$ cat src/rtl/io_uart_peripheral_pkg.sv
// rtl/io_uart_peripheral_pkg.sv - shared io-space decode constants for the UART/LED/tick peripheral
package io_uart_peripheral_pkg;

    localparam int CPU_WIDTH = 16;

    localparam logic [1:0] IO_TXDATA = 2'd0;
    localparam logic [1:0] IO_STATUS = 2'd1;
    localparam logic [1:0] IO_LEDS   = 2'd2;
    localparam logic [1:0] IO_TICKS  = 2'd3;

    localparam int ST_FULL     = 0;
    localparam int ST_EMPTY    = 1;
    localparam int ST_BUSY     = 2;
    localparam int ST_OVERFLOW = 3;

    typedef enum logic [1:0] {
        TX_IDLE,
        TX_START,
        TX_DATA,
        TX_STOP
    } tx_state_e;

    // io space is anything outside the bottom quarter of the address map
    function automatic logic io_sel(input logic [CPU_WIDTH-1:0] addr);
        return addr[CPU_WIDTH-1 -: 2] != 2'b00;
    endfunction

endpackage

$ cat src/rtl/io_uart_peripheral_if.sv
// rtl/io_uart_peripheral_if.sv - CPU io bus between the stack CPU and its io responders
interface io_uart_peripheral_if
    import io_uart_peripheral_pkg::*;
#(
    parameter int DATA_WIDTH = CPU_WIDTH
);
    logic [DATA_WIDTH-1:0] io_addr;
    logic                  io_write;
    logic [DATA_WIDTH-1:0] io_wr_data;
    logic [DATA_WIDTH-1:0] io_rd_data;

    modport master (output io_addr, output io_write, output io_wr_data, input  io_rd_data);
    modport slave  (input  io_addr, input  io_write, input  io_wr_data, output io_rd_data);
endinterface

$ cat src/rtl/io_uart_peripheral_serializer.sv
// rtl/io_uart_peripheral_serializer.sv - 8N1 UART transmit state machine with registered line output
module uart_tx_serializer
    import io_uart_peripheral_pkg::*;
#(
    parameter int CLKS_PER_BIT = 217
) (
    input  logic       clock,
    input  logic       reset,
    input  logic       valid_i,
    input  logic [7:0] data_i,
    output logic       pop_o,
    output logic       tx_o,
    output logic       busy_o
);
    localparam int BW = (CLKS_PER_BIT > 1) ? $clog2(CLKS_PER_BIT) : 1;

    tx_state_e   state_q, state_d;
    logic [BW-1:0] baud_q, baud_d;
    logic [2:0]  bit_q, bit_d;
    logic [7:0]  shift_q, shift_d;
    logic        tx_q, tx_d;
    logic        baud_last;

    assign baud_last = (baud_q == BW'(CLKS_PER_BIT - 1));

    always_ff @(posedge clock or posedge reset) begin
        if (reset) begin
            state_q <= TX_IDLE;
            baud_q  <= '0;
            bit_q   <= '0;
            shift_q <= '0;
            tx_q    <= 1'b1;
        end else begin
            state_q <= state_d;
            baud_q  <= baud_d;
            bit_q   <= bit_d;
            shift_q <= shift_d;
            tx_q    <= tx_d;
        end
    end

    // The line register follows the state one clock later, giving the
    // two-clock write-to-start-bit latency while staying glitch-free.
    always_comb begin
        state_d = state_q;
        baud_d  = baud_q;
        bit_d   = bit_q;
        shift_d = shift_q;
        pop_o   = 1'b0;
        tx_d    = 1'b1;
        case (state_q)
            TX_IDLE: begin
                tx_d = 1'b1;
                if (valid_i) begin
                    pop_o   = 1'b1;
                    shift_d = data_i;
                    baud_d  = '0;
                    state_d = TX_START;
                end
            end
            TX_START: begin
                tx_d = 1'b0;
                if (baud_last) begin
                    baud_d  = '0;
                    bit_d   = '0;
                    state_d = TX_DATA;
                end else begin
                    baud_d = baud_q + 1'b1;
                end
            end
            TX_DATA: begin
                tx_d = shift_q[0];
                if (baud_last) begin
                    baud_d  = '0;
                    shift_d = {1'b0, shift_q[7:1]};
                    if (bit_q == 3'd7) begin
                        state_d = TX_STOP;
                    end else begin
                        bit_d = bit_q + 1'b1;
                    end
                end else begin
                    baud_d = baud_q + 1'b1;
                end
            end
            TX_STOP: begin
                tx_d = 1'b1;
                if (baud_last) begin
                    baud_d = '0;
                    // chain straight into the next frame so queued bytes leave no idle gap
                    if (valid_i) begin
                        pop_o   = 1'b1;
                        shift_d = data_i;
                        state_d = TX_START;
                    end else begin
                        state_d = TX_IDLE;
                    end
                end else begin
                    baud_d = baud_q + 1'b1;
                end
            end
            default: state_d = TX_IDLE;
        endcase
    end

    assign tx_o   = tx_q;
    assign busy_o = (state_q != TX_IDLE);

endmodule

$ cat src/rtl/io_uart_peripheral.sv
// rtl/io_uart_peripheral.sv - io-bus responder: UART TX FIFO, LED register and millisecond tick counter
module io_uart_peripheral
    import io_uart_peripheral_pkg::*;
#(
    parameter int DATA_WIDTH   = CPU_WIDTH,
    parameter int CLKS_PER_BIT = 217,
    parameter int FIFO_AW      = 2,
    parameter int TICK_DIV     = 25000
) (
    input  logic                  clock,
    input  logic                  reset,
    io_uart_peripheral_if.slave   bus,
    output logic                  uart_tx,
    output logic [3:0]            leds
);
    localparam int DEPTH = 1 << FIFO_AW;
    localparam int PW    = (TICK_DIV > 1) ? $clog2(TICK_DIV) : 1;

    logic [7:0]         fifo_mem_q [DEPTH];
    logic [FIFO_AW-1:0] wr_ptr_q, wr_ptr_d, rd_ptr_q, rd_ptr_d;
    logic [FIFO_AW:0]   count_q, count_d;
    logic               overflow_q, overflow_d;
    logic [3:0]         leds_q, leds_d;
    logic [PW-1:0]      presc_q, presc_d;
    logic [15:0]        ticks_q, ticks_d;

    logic sel, wr_en, wr_txdata, wr_status, wr_leds, wr_ticks;
    logic fifo_empty, fifo_full, push, pop, ser_busy, presc_wrap;
    logic [1:0] offset;
    logic [3:0] status;
    logic unused_bits;

    assign sel       = io_sel(CPU_WIDTH'(bus.io_addr));
    assign offset    = bus.io_addr[1:0];
    assign wr_en     = sel && bus.io_write;
    assign wr_txdata = wr_en && (offset == IO_TXDATA);
    assign wr_status = wr_en && (offset == IO_STATUS);
    assign wr_leds   = wr_en && (offset == IO_LEDS);
    assign wr_ticks  = wr_en && (offset == IO_TICKS);
    assign unused_bits = ^{bus.io_addr[DATA_WIDTH-3:2], bus.io_wr_data[DATA_WIDTH-1:8]};

    assign fifo_empty = (count_q == '0);
    assign fifo_full  = (count_q == (FIFO_AW+1)'(DEPTH));
    // a full FIFO still accepts a byte when the serializer drains one in the same cycle
    assign push       = wr_txdata && (!fifo_full || pop);
    assign presc_wrap = (presc_q == PW'(TICK_DIV - 1));

    uart_tx_serializer #(
        .CLKS_PER_BIT(CLKS_PER_BIT)
    ) u_ser (
        .clock  (clock),
        .reset  (reset),
        .valid_i(!fifo_empty),
        .data_i (fifo_mem_q[rd_ptr_q]),
        .pop_o  (pop),
        .tx_o   (uart_tx),
        .busy_o (ser_busy)
    );

    always_comb begin
        wr_ptr_d   = push ? wr_ptr_q + 1'b1 : wr_ptr_q;
        rd_ptr_d   = pop  ? rd_ptr_q + 1'b1 : rd_ptr_q;
        count_d    = count_q;
        if (push && !pop) count_d = count_q + 1'b1;
        if (pop && !push) count_d = count_q - 1'b1;
        overflow_d = overflow_q;
        if (wr_status && bus.io_wr_data[ST_OVERFLOW]) overflow_d = 1'b0;
        if (wr_txdata && !push) overflow_d = 1'b1;
        leds_d     = wr_leds ? bus.io_wr_data[3:0] : leds_q;
        presc_d    = presc_wrap ? '0 : presc_q + 1'b1;
        ticks_d    = presc_wrap ? ticks_q + 1'b1 : ticks_q;
        if (wr_ticks) begin
            presc_d = '0;
            ticks_d = '0;
        end
    end

    always_ff @(posedge clock or posedge reset) begin
        if (reset) begin
            wr_ptr_q   <= '0;
            rd_ptr_q   <= '0;
            count_q    <= '0;
            overflow_q <= 1'b0;
            leds_q     <= '0;
            presc_q    <= '0;
            ticks_q    <= '0;
        end else begin
            wr_ptr_q   <= wr_ptr_d;
            rd_ptr_q   <= rd_ptr_d;
            count_q    <= count_d;
            overflow_q <= overflow_d;
            leds_q     <= leds_d;
            presc_q    <= presc_d;
            ticks_q    <= ticks_d;
        end
    end

    always_ff @(posedge clock) begin
        if (push) fifo_mem_q[wr_ptr_q] <= bus.io_wr_data[7:0];
    end

    always_comb begin
        status              = '0;
        status[ST_FULL]     = fifo_full;
        status[ST_EMPTY]    = fifo_empty;
        status[ST_BUSY]     = ser_busy;
        status[ST_OVERFLOW] = overflow_q;
        bus.io_rd_data      = '0;
        if (sel) begin
            case (offset)
                IO_STATUS: bus.io_rd_data = DATA_WIDTH'(status);
                IO_LEDS:   bus.io_rd_data = DATA_WIDTH'(leds_q);
                IO_TICKS:  bus.io_rd_data = DATA_WIDTH'(ticks_q);
                default:   bus.io_rd_data = '0;
            endcase
        end
    end

    assign leds = leds_q;

endmodule

$ cat src/flat_wrapper.sv
// flat-port wrapper written by rule: the top's interface ports become plain ports
module io_uart_peripheral_flat import io_uart_peripheral_pkg::*;
#(
    parameter int DATA_WIDTH   = CPU_WIDTH,
    parameter int CLKS_PER_BIT = 217,
    parameter int FIFO_AW      = 2,
    parameter int TICK_DIV     = 25000
)
  (clock, reset, uart_tx, leds, bus_io_addr, bus_io_write, bus_io_wr_data, bus_io_rd_data);
  io_uart_peripheral_if #(.DATA_WIDTH(DATA_WIDTH)) bus_i ();
  input  logic clock;
  input  logic reset;
  output logic uart_tx;
  output logic [3:0] leds;
  input wire logic [$bits(bus_i.io_addr)-1:0] bus_io_addr;
  input wire logic [$bits(bus_i.io_write)-1:0] bus_io_write;
  input wire logic [$bits(bus_i.io_wr_data)-1:0] bus_io_wr_data;
  output wire logic [$bits(bus_i.io_rd_data)-1:0] bus_io_rd_data;
  assign bus_i.io_addr = bus_io_addr;
  assign bus_i.io_write = bus_io_write;
  assign bus_i.io_wr_data = bus_io_wr_data;
  assign bus_io_rd_data = bus_i.io_rd_data;
  io_uart_peripheral #(.DATA_WIDTH(DATA_WIDTH), .CLKS_PER_BIT(CLKS_PER_BIT), .FIFO_AW(FIFO_AW), .TICK_DIV(TICK_DIV)) u_core (.clock(clock), .reset(reset), .bus(bus_i), .uart_tx(uart_tx), .leds(leds));
endmodule
$ cat config.mk
export PLATFORM = asap7
export DESIGN_NAME = io_uart_peripheral_flat
export DESIGN_NICKNAME = d
export VERILOG_FILES = /design/src/rtl/io_uart_peripheral_pkg.sv /design/src/rtl/io_uart_peripheral_if.sv /design/src/rtl/io_uart_peripheral_serializer.sv /design/src/rtl/io_uart_peripheral.sv /design/src/flat_wrapper.sv
export SDC_FILE = /design/constraint.sdc
export NUM_CORES = 1
export LEC_CHECK = 0
export BUFFER_PORTS_ARGS = -buffer_cell BUFx2_ASAP7_75t_R
export CORE_MARGIN = 1.2
export CORE_UTILIZATION = 55
export CORNER = WC
export DETAILED_ROUTE_END_ITERATION = 8
export GPL_TIMING_DRIVEN = 0
export MAX_ROUTING_LAYER = M5
export PLACE_DENSITY = 0.9
export SYNTH_ARGS = -nofsm -noshare
export SYNTH_HDL_FRONTEND = slang
export SYNTH_SLANG_ARGS = --single-unit
$ cat constraint.sdc
# times in ps, capacitances in fF
create_clock -name clock -period 440 [get_ports clock]
set_input_delay 22 -clock clock [delete_from_list [all_inputs] [get_ports clock]]
set_output_delay 22 -clock clock [all_outputs]
set_load 5 [all_outputs]
After elaboration in Yosys (flattened, before gate mapping)
Memory sizes are Yosys's and may differ from the RTL's.
Index checks and enable logic that the tools add are counted.
{"block": "op_classes", "reduce_logical": 29, "mux": 34, "addsub": 8, "n_eq_ne": 16}
{"operator": "$mux W16", "n": 3}
{"operator": "$pmux W16 S3", "n": 1}
{"operator": "$mux W8", "n": 5}
{"operator": "$mux W15", "n": 2}
{"operator": "$pmux W8 S3", "n": 1}
{"operator": "$add A16 B1 Y16 const B", "n": 1}
{"operator": "$pmux W8 S2", "n": 1}
{"operator": "$add A15 B1 Y15 const B", "n": 1}
{"operator": "$eq A15 B15 Y1 const B", "n": 1}
{"operator": "$mux W3", "n": 5}
{"operator": "$ne A2 B2 Y1 const B", "n": 6}
{"operator": "$reduce_bool A2 Y1", "n": 6}
{"operator": "$logic_and A1 B1 Y1", "n": 10}
{"operator": "$mux W2", "n": 5}
{"operator": "$add A8 B1 Y8 const B", "n": 1}
{"operator": "$eq A2 B2 Y1 const B", "n": 4}
{"operator": "$eq A8 B8 Y1 const B", "n": 1}
{"operator": "$pmux W2 S4", "n": 1}
{"operator": "$mux W1", "n": 7}
{"operator": "$add A3 B1 Y3 const B", "n": 2}
{"operator": "$eq A3 B3 Y1 const B", "n": 2}
{"operator": "$pmux W3 S2", "n": 1}
{"operator": "$reduce_and A5 Y1", "n": 1}
{"operator": "$add A2 B1 Y2 const B", "n": 2}
{"operator": "other kinds (13)", "n": 17}
{"block": "word_totals", "mem_count": 1, "ramBits": 32, "register_bits": 65, "input_bits": 35, "wordCells": 100, "out_inout_bits": 21}
{"name": "u_core.fifo_mem_q", "words": 4, "word_bits": 8, "read_ports": 1, "rd_ports_with_merged_regs": 0, "write_ports": 1, "line": "io_uart_peripheral.sv:19", "rtl": "logic [7:0] fifo_mem_q [DEPTH];"}

Logic depth before layout (Yosys ltp)
{"block": "logic_depth", "word_depth": 9, "depth_mapped": 8, "depth_no_buf": 5}

Modules after synthesis
From an unflattened synthesis, not the netlist that was laid out.
{"block": "unflattened", "cells_unflattened": 596, "area_unflattened_um2": 80.205}
{"module": "io_uart_peripheral", "area_per_inst_um2": 58.305, "cells_per_inst": 431, "seq_area_each_um2": 25.632, "n_inst": 1}
{"module": "uart_tx_serializer", "area_per_inst_um2": 21.899, "cells_per_inst": 165, "seq_area_each_um2": 8.340, "n_inst": 1}

Worst setup path after synthesis
No wires, ideal clock.
{"block": "synth_path", "path_type": "register to register", "from": "register u_core.u_ser.baud_q[0]", "to": "memory u_core.fifo_mem_q[1][0]", "setup_slack_ps": -40.3, "synth_period_minus_slack_ps": 480.3, "t_required_ps": 411.3, "setup_ps": 28.7, "path_buffers": 2, "arrival_time_ps": 451.6, "stages_incl_launch_ff": 8, "cell_sequence": "DFFASRHQNx1 INVx1 OR4x1 OR5x1 BUFx3 BUFx3 AOI21x1 OA21x2"}
{"block": "synth_between", "elab_chain_cells": 7}
{"item": "start, declared", "line": "io_uart_peripheral_serializer.sv:18", "rtl": "logic [BW-1:0] baud_q, baud_d;"}
{"item": "start signal, assigned", "line": "io_uart_peripheral_serializer.sv:35", "rtl": "baud_q <= baud_d;"}
{"item": "$eq A8 B8 Y1", "line": "io_uart_peripheral_serializer.sv:24", "rtl": "assign baud_last = (baud_q == BW'(CLKS_PER_BIT - 1));"}
{"item": "$mux W1", "line": "io_uart_peripheral_serializer.sv:87", "rtl": "if (baud_last) begin"}
{"item": "$pmux W1 S2", "line": "io_uart_peripheral_serializer.sv:51", "rtl": "case (state_q)"}
{"item": "$logic_or A1 B1 Y1", "line": "io_uart_peripheral.sv:45", "rtl": "assign push = wr_txdata && (!fifo_full || pop);"}
{"item": "$logic_and A1 B1 Y1", "line": "io_uart_peripheral.sv:45"}
{"item": "$mux W1", "line": "io_uart_peripheral.sv:99", "rtl": "if (push) fifo_mem_q[wr_ptr_q] <= bus.io_wr_data[7:0];"}
{"item": "$mux W1 (not written as such)", "line": "io_uart_peripheral.sv:99"}
{"item": "end, declared", "line": "io_uart_peripheral.sv:19"}
Every way passes these cells.

Final worst setup path
{"block": "layout_path", "from": "register u_core.presc_q[2]", "to": "register u_core.presc_q[12]"}
{"block": "layout_between", "elab_chain_cells": 3, "word_cells_on_any_way": 4, "cone_classes": "add/sub (1); eq/ne (1); mux (2)"}
{"item": "start, declared", "line": "io_uart_peripheral.sv:24", "rtl": "logic [PW-1:0] presc_q, presc_d;"}
{"item": "start signal, assigned", "line": "io_uart_peripheral.sv:93", "rtl": "presc_q <= presc_d;"}
{"item": "$add A15 B1 Y15 / $eq A15 B15 Y1 (equally long branches)", "line": "io_uart_peripheral.sv:70, io_uart_peripheral.sv:46"}
{"item": "$mux W15 (*)", "line": "io_uart_peripheral.sv:70", "rtl": "presc_d = presc_wrap ? '0 : presc_q + 1'b1;"}
{"item": "$mux W15 (*)", "line": "io_uart_peripheral.sv:72", "rtl": "if (wr_ticks) begin"}
{"item": "named net u_core.presc_d[12]", "line": "io_uart_peripheral.sv:24"}
The timed path passes the listed nets; every way through them passes the cells marked *.
A chain may end at the register's enable or synchronous reset.

==> run metrics <==
Syn-to-layout area delta=24.68%; worst-margin pin slew=107.0 ps; synth top area cells=DFFASRHQNx1 29%, DFFHQNx1 11%, OR3x1 4.7%; crit path DAT=554 ps; Core ar.=148.9 sq um; Max IR drop VDD=2.566 mV; H-tree Lvls=3; worst endpoint required time=513 ps; antenna cells=0; RSZ-0062 raised after global routing=yes; crit path max fanout=3; syn_area_per_cell=0.1388 sq um; root buffer cell=BUFx4; vias in the first global route=6179; WL M3=1.001 mm; Worst slew margin=0.6658; M2 wire length=644 um; top-area cell type share of the netlist area=0.2949; first-pass GRT wire length=3.075 mm; # setup viols final=67; Avg Vias per Cell=7.482; setup ws final=-41.69 ps; Worst-Skew Late Latency=100 ps; die width=14.72 um; count of cell types in the netlist=37; DP Worst Slack=-70.90 ps; Iter 0 DRT Violations=123; Initial Util=0.5609; Post-DP HPWL=1.226 mm; Yosys Warn Count=1; Fin Setup TNS=-1142 ps; crit path kind=reg -> reg; DP Area=92.60 sq um; violated checks=negative setup slack; # DRC=0; WL final=1.917 mm; global-route usage over all layers=0.1429; total gr overflow=0; # clock sinks=97; post-route cell area=104.2 sq um; leading area contributor after synthesis=DFFASRHQNx1; chip height=14.72 um; drt pass-1 iters=4; Setup Skew=7.383 ps; MaxCap Viol Count=0; Seq/Total Area, Yosys=0.4066; placed insts=793; Max clock buf depth=2; die area=216.8 sq um; fin cells=905; CTS tree=done; #FFs+latches synth=97; Fin. Hold Viols=0; # rows=45; Synth Cell Area=83.54 sq um; uppermost routed layer=M5; Static Leak=1234 nW; Power, Total=0.6458 mW; DR vias=6771; PortBufs=35; fin crit period=481.7 ps; Worst-path clk slew=49 ps; wire per inst=2.118 um; antenna-violating nets left=0; number of nets in the layout=845; Worst Setup End Kind=flop; share of layout cells above drive strength 1=0.4037; cell count after synthesis=602; Max Freq=2076 MHz; GP Congestion=0.6107; status=finished, violations left; Final period util=1.095; CTS buffer count=9; pin count of the biggest net entering global routing=32; Slew Viols, Final=0; WL M4=213 um; Power Dens Cells=6200 mW/mm^2; Hold Path Class=in -> reg; critical path startpoint category=flop; Ports=56
==> critical path, stage by stage, from the launching register on <==
cell and delay (ps):
DFFASRHQNx1 111, BUFx2 41, OR5x1 73, OR4x2 86, OR3x1 58, NAND2x1 19, OA211x2 43, BUFx3 25
==> flip-flops by register name, summed over array words and instances (netlist names), 2 cells and up <==
name and cells:
u_core.u_ser.shift_q 8, u_core.ticks_q 16, u_core.u_ser.state_q 2, u_core.leds 4, u_core.u_ser.baud_q 8, u_core.rd_ptr_q 2
u_core.u_ser.bit_q 3, u_core.wr_ptr_q 2, u_core.presc_q 15, u_core.count_q 3, u_core.fifo_mem_q 32
==> synth_stat cells <==
cell / instances
OA31x2: 1
NOR2x1: 14
OR2x2: 9
AND3x2: 2
XNOR2x2: 9
AOI21x1: 25
XOR2x2: 2
NAND2x1: 34
DFFHQNx1: 32
OA211x2: 24
AND2x2: 19
TIEHIx1: 1
OR4x2: 3
DFFASRHQNx1: 65
OAI21x1: 14
AO211x2: 16
NOR3x1: 2
OA21x2: 37
OAI22x1: 1
AND4x1: 6
AO221x1: 1
OR5x1: 4
AO31x2: 3
AND3x1: 41
AND5x1: 4
OR5x2: 2
BUFx2: 37
INVx1: 76
OR4x1: 12
AOI211x1: 18
AO22x1: 7
OR3x1: 45
AO21x1: 28
AO32x1: 2
AOI221x1: 2
BUFx3: 3
AO222x2: 1
==> area by class of cell <==
cell class / instances / area [sq um]
Buffer: 35 / 3.470
Clock buffer: 10 / 1.356
Clock inverter: 6 / 1.094
Fill cell: 577 / 44.78
Inverter: 76 / 3.383
Multi-Input combinational cell: 388 / 44.08
Sequential cell: 97 / 33.97
Tap cell: 90 / 2.624
Tie cell: 65 / 2.843
Timing Repair Buffer: 138 / 11.34
==> kinds of logic after synthesis <==
logic type | count (synthesis) | synth area share
compound gates | 180 | 0.2801
buf+inv | 116 | 0.07522
xor+xnor | 11 | 0.02112
other cells | 1 | 0.0005236
flops | 97 | 0.4066
simple gates | 197 | 0.2164
==> metrics by stage <==
stage	hold WS, ps	utilization
6_report	5.335	0.6994
5_1_grt	0.4033	0.6994
4_1_cts	0.4935	0.6854
3_3_place_gp	70.18	0.6176
3_5_place_dp	47.58	0.6217
2_1_floorplan	33.92	-
==> power by group <==
part           switching (mW)  total [mW]  internal, mW
clock                  0.0782       0.133        0.0552
combinational           0.110       0.228         0.116
sequential             0.0377       0.285         0.247
total                   0.226       0.646         0.418
==> final timing paths <==
check	to	slack, ps	from	cells past startpoint
max in group asynchronous	u_core.ticks_q[15]	352	reset	6
max	u_core.presc_q[12]	-42	u_core.presc_q[2]	7
min reg2reg	u_core.fifo_mem_q[3][2]	81	u_core.fifo_mem_q[3][2]	1
max reg2reg	u_core.presc_q[12]	-42	u_core.presc_q[2]	7
min	u_core.fifo_mem_q[1][3]	5	bus_io_wr_data[3]	4
min in group asynchronous	u_core.u_ser.tx_o	30	reset	6
==> routing by layer <==
metal  vias up  GRT usage
M1        2467          -
M2        3688     0.2486
M3         562     0.2323
M4          54    0.01975
M5           0    0.03142
M6           0          -
M7           -          -
==> timing repair <==
action,CTS,global route
pin swaps,22,23
setup buffers,50,23
hold buffers,25,3
endpoints found under the hold margin,102,5
gates cloned,1,0
resized for setup,30,17
endpoints found under the setup margin,67,67
==> cell usage in the layout, fill, tap and decap left out, types with 10 or more instances in the layout <==
cell	n
AO21x1	28
DFFASRHQNx1	65
OA21x2	37
AND3x1	39
NAND2x1	31
OAI21x1	14
INVx1	73
TIEHIx1	65
OR4x1	10
AOI211x1	18
BUFx2	134
BUFx3	19
DFFHQNx1	32
OR3x1	45
OA211x2	24
AND2x2	19
BUFx6f	14
NOR2x1	14
AOI21x1	25
AO211x2	16
(Power assumes the default switching activity.)
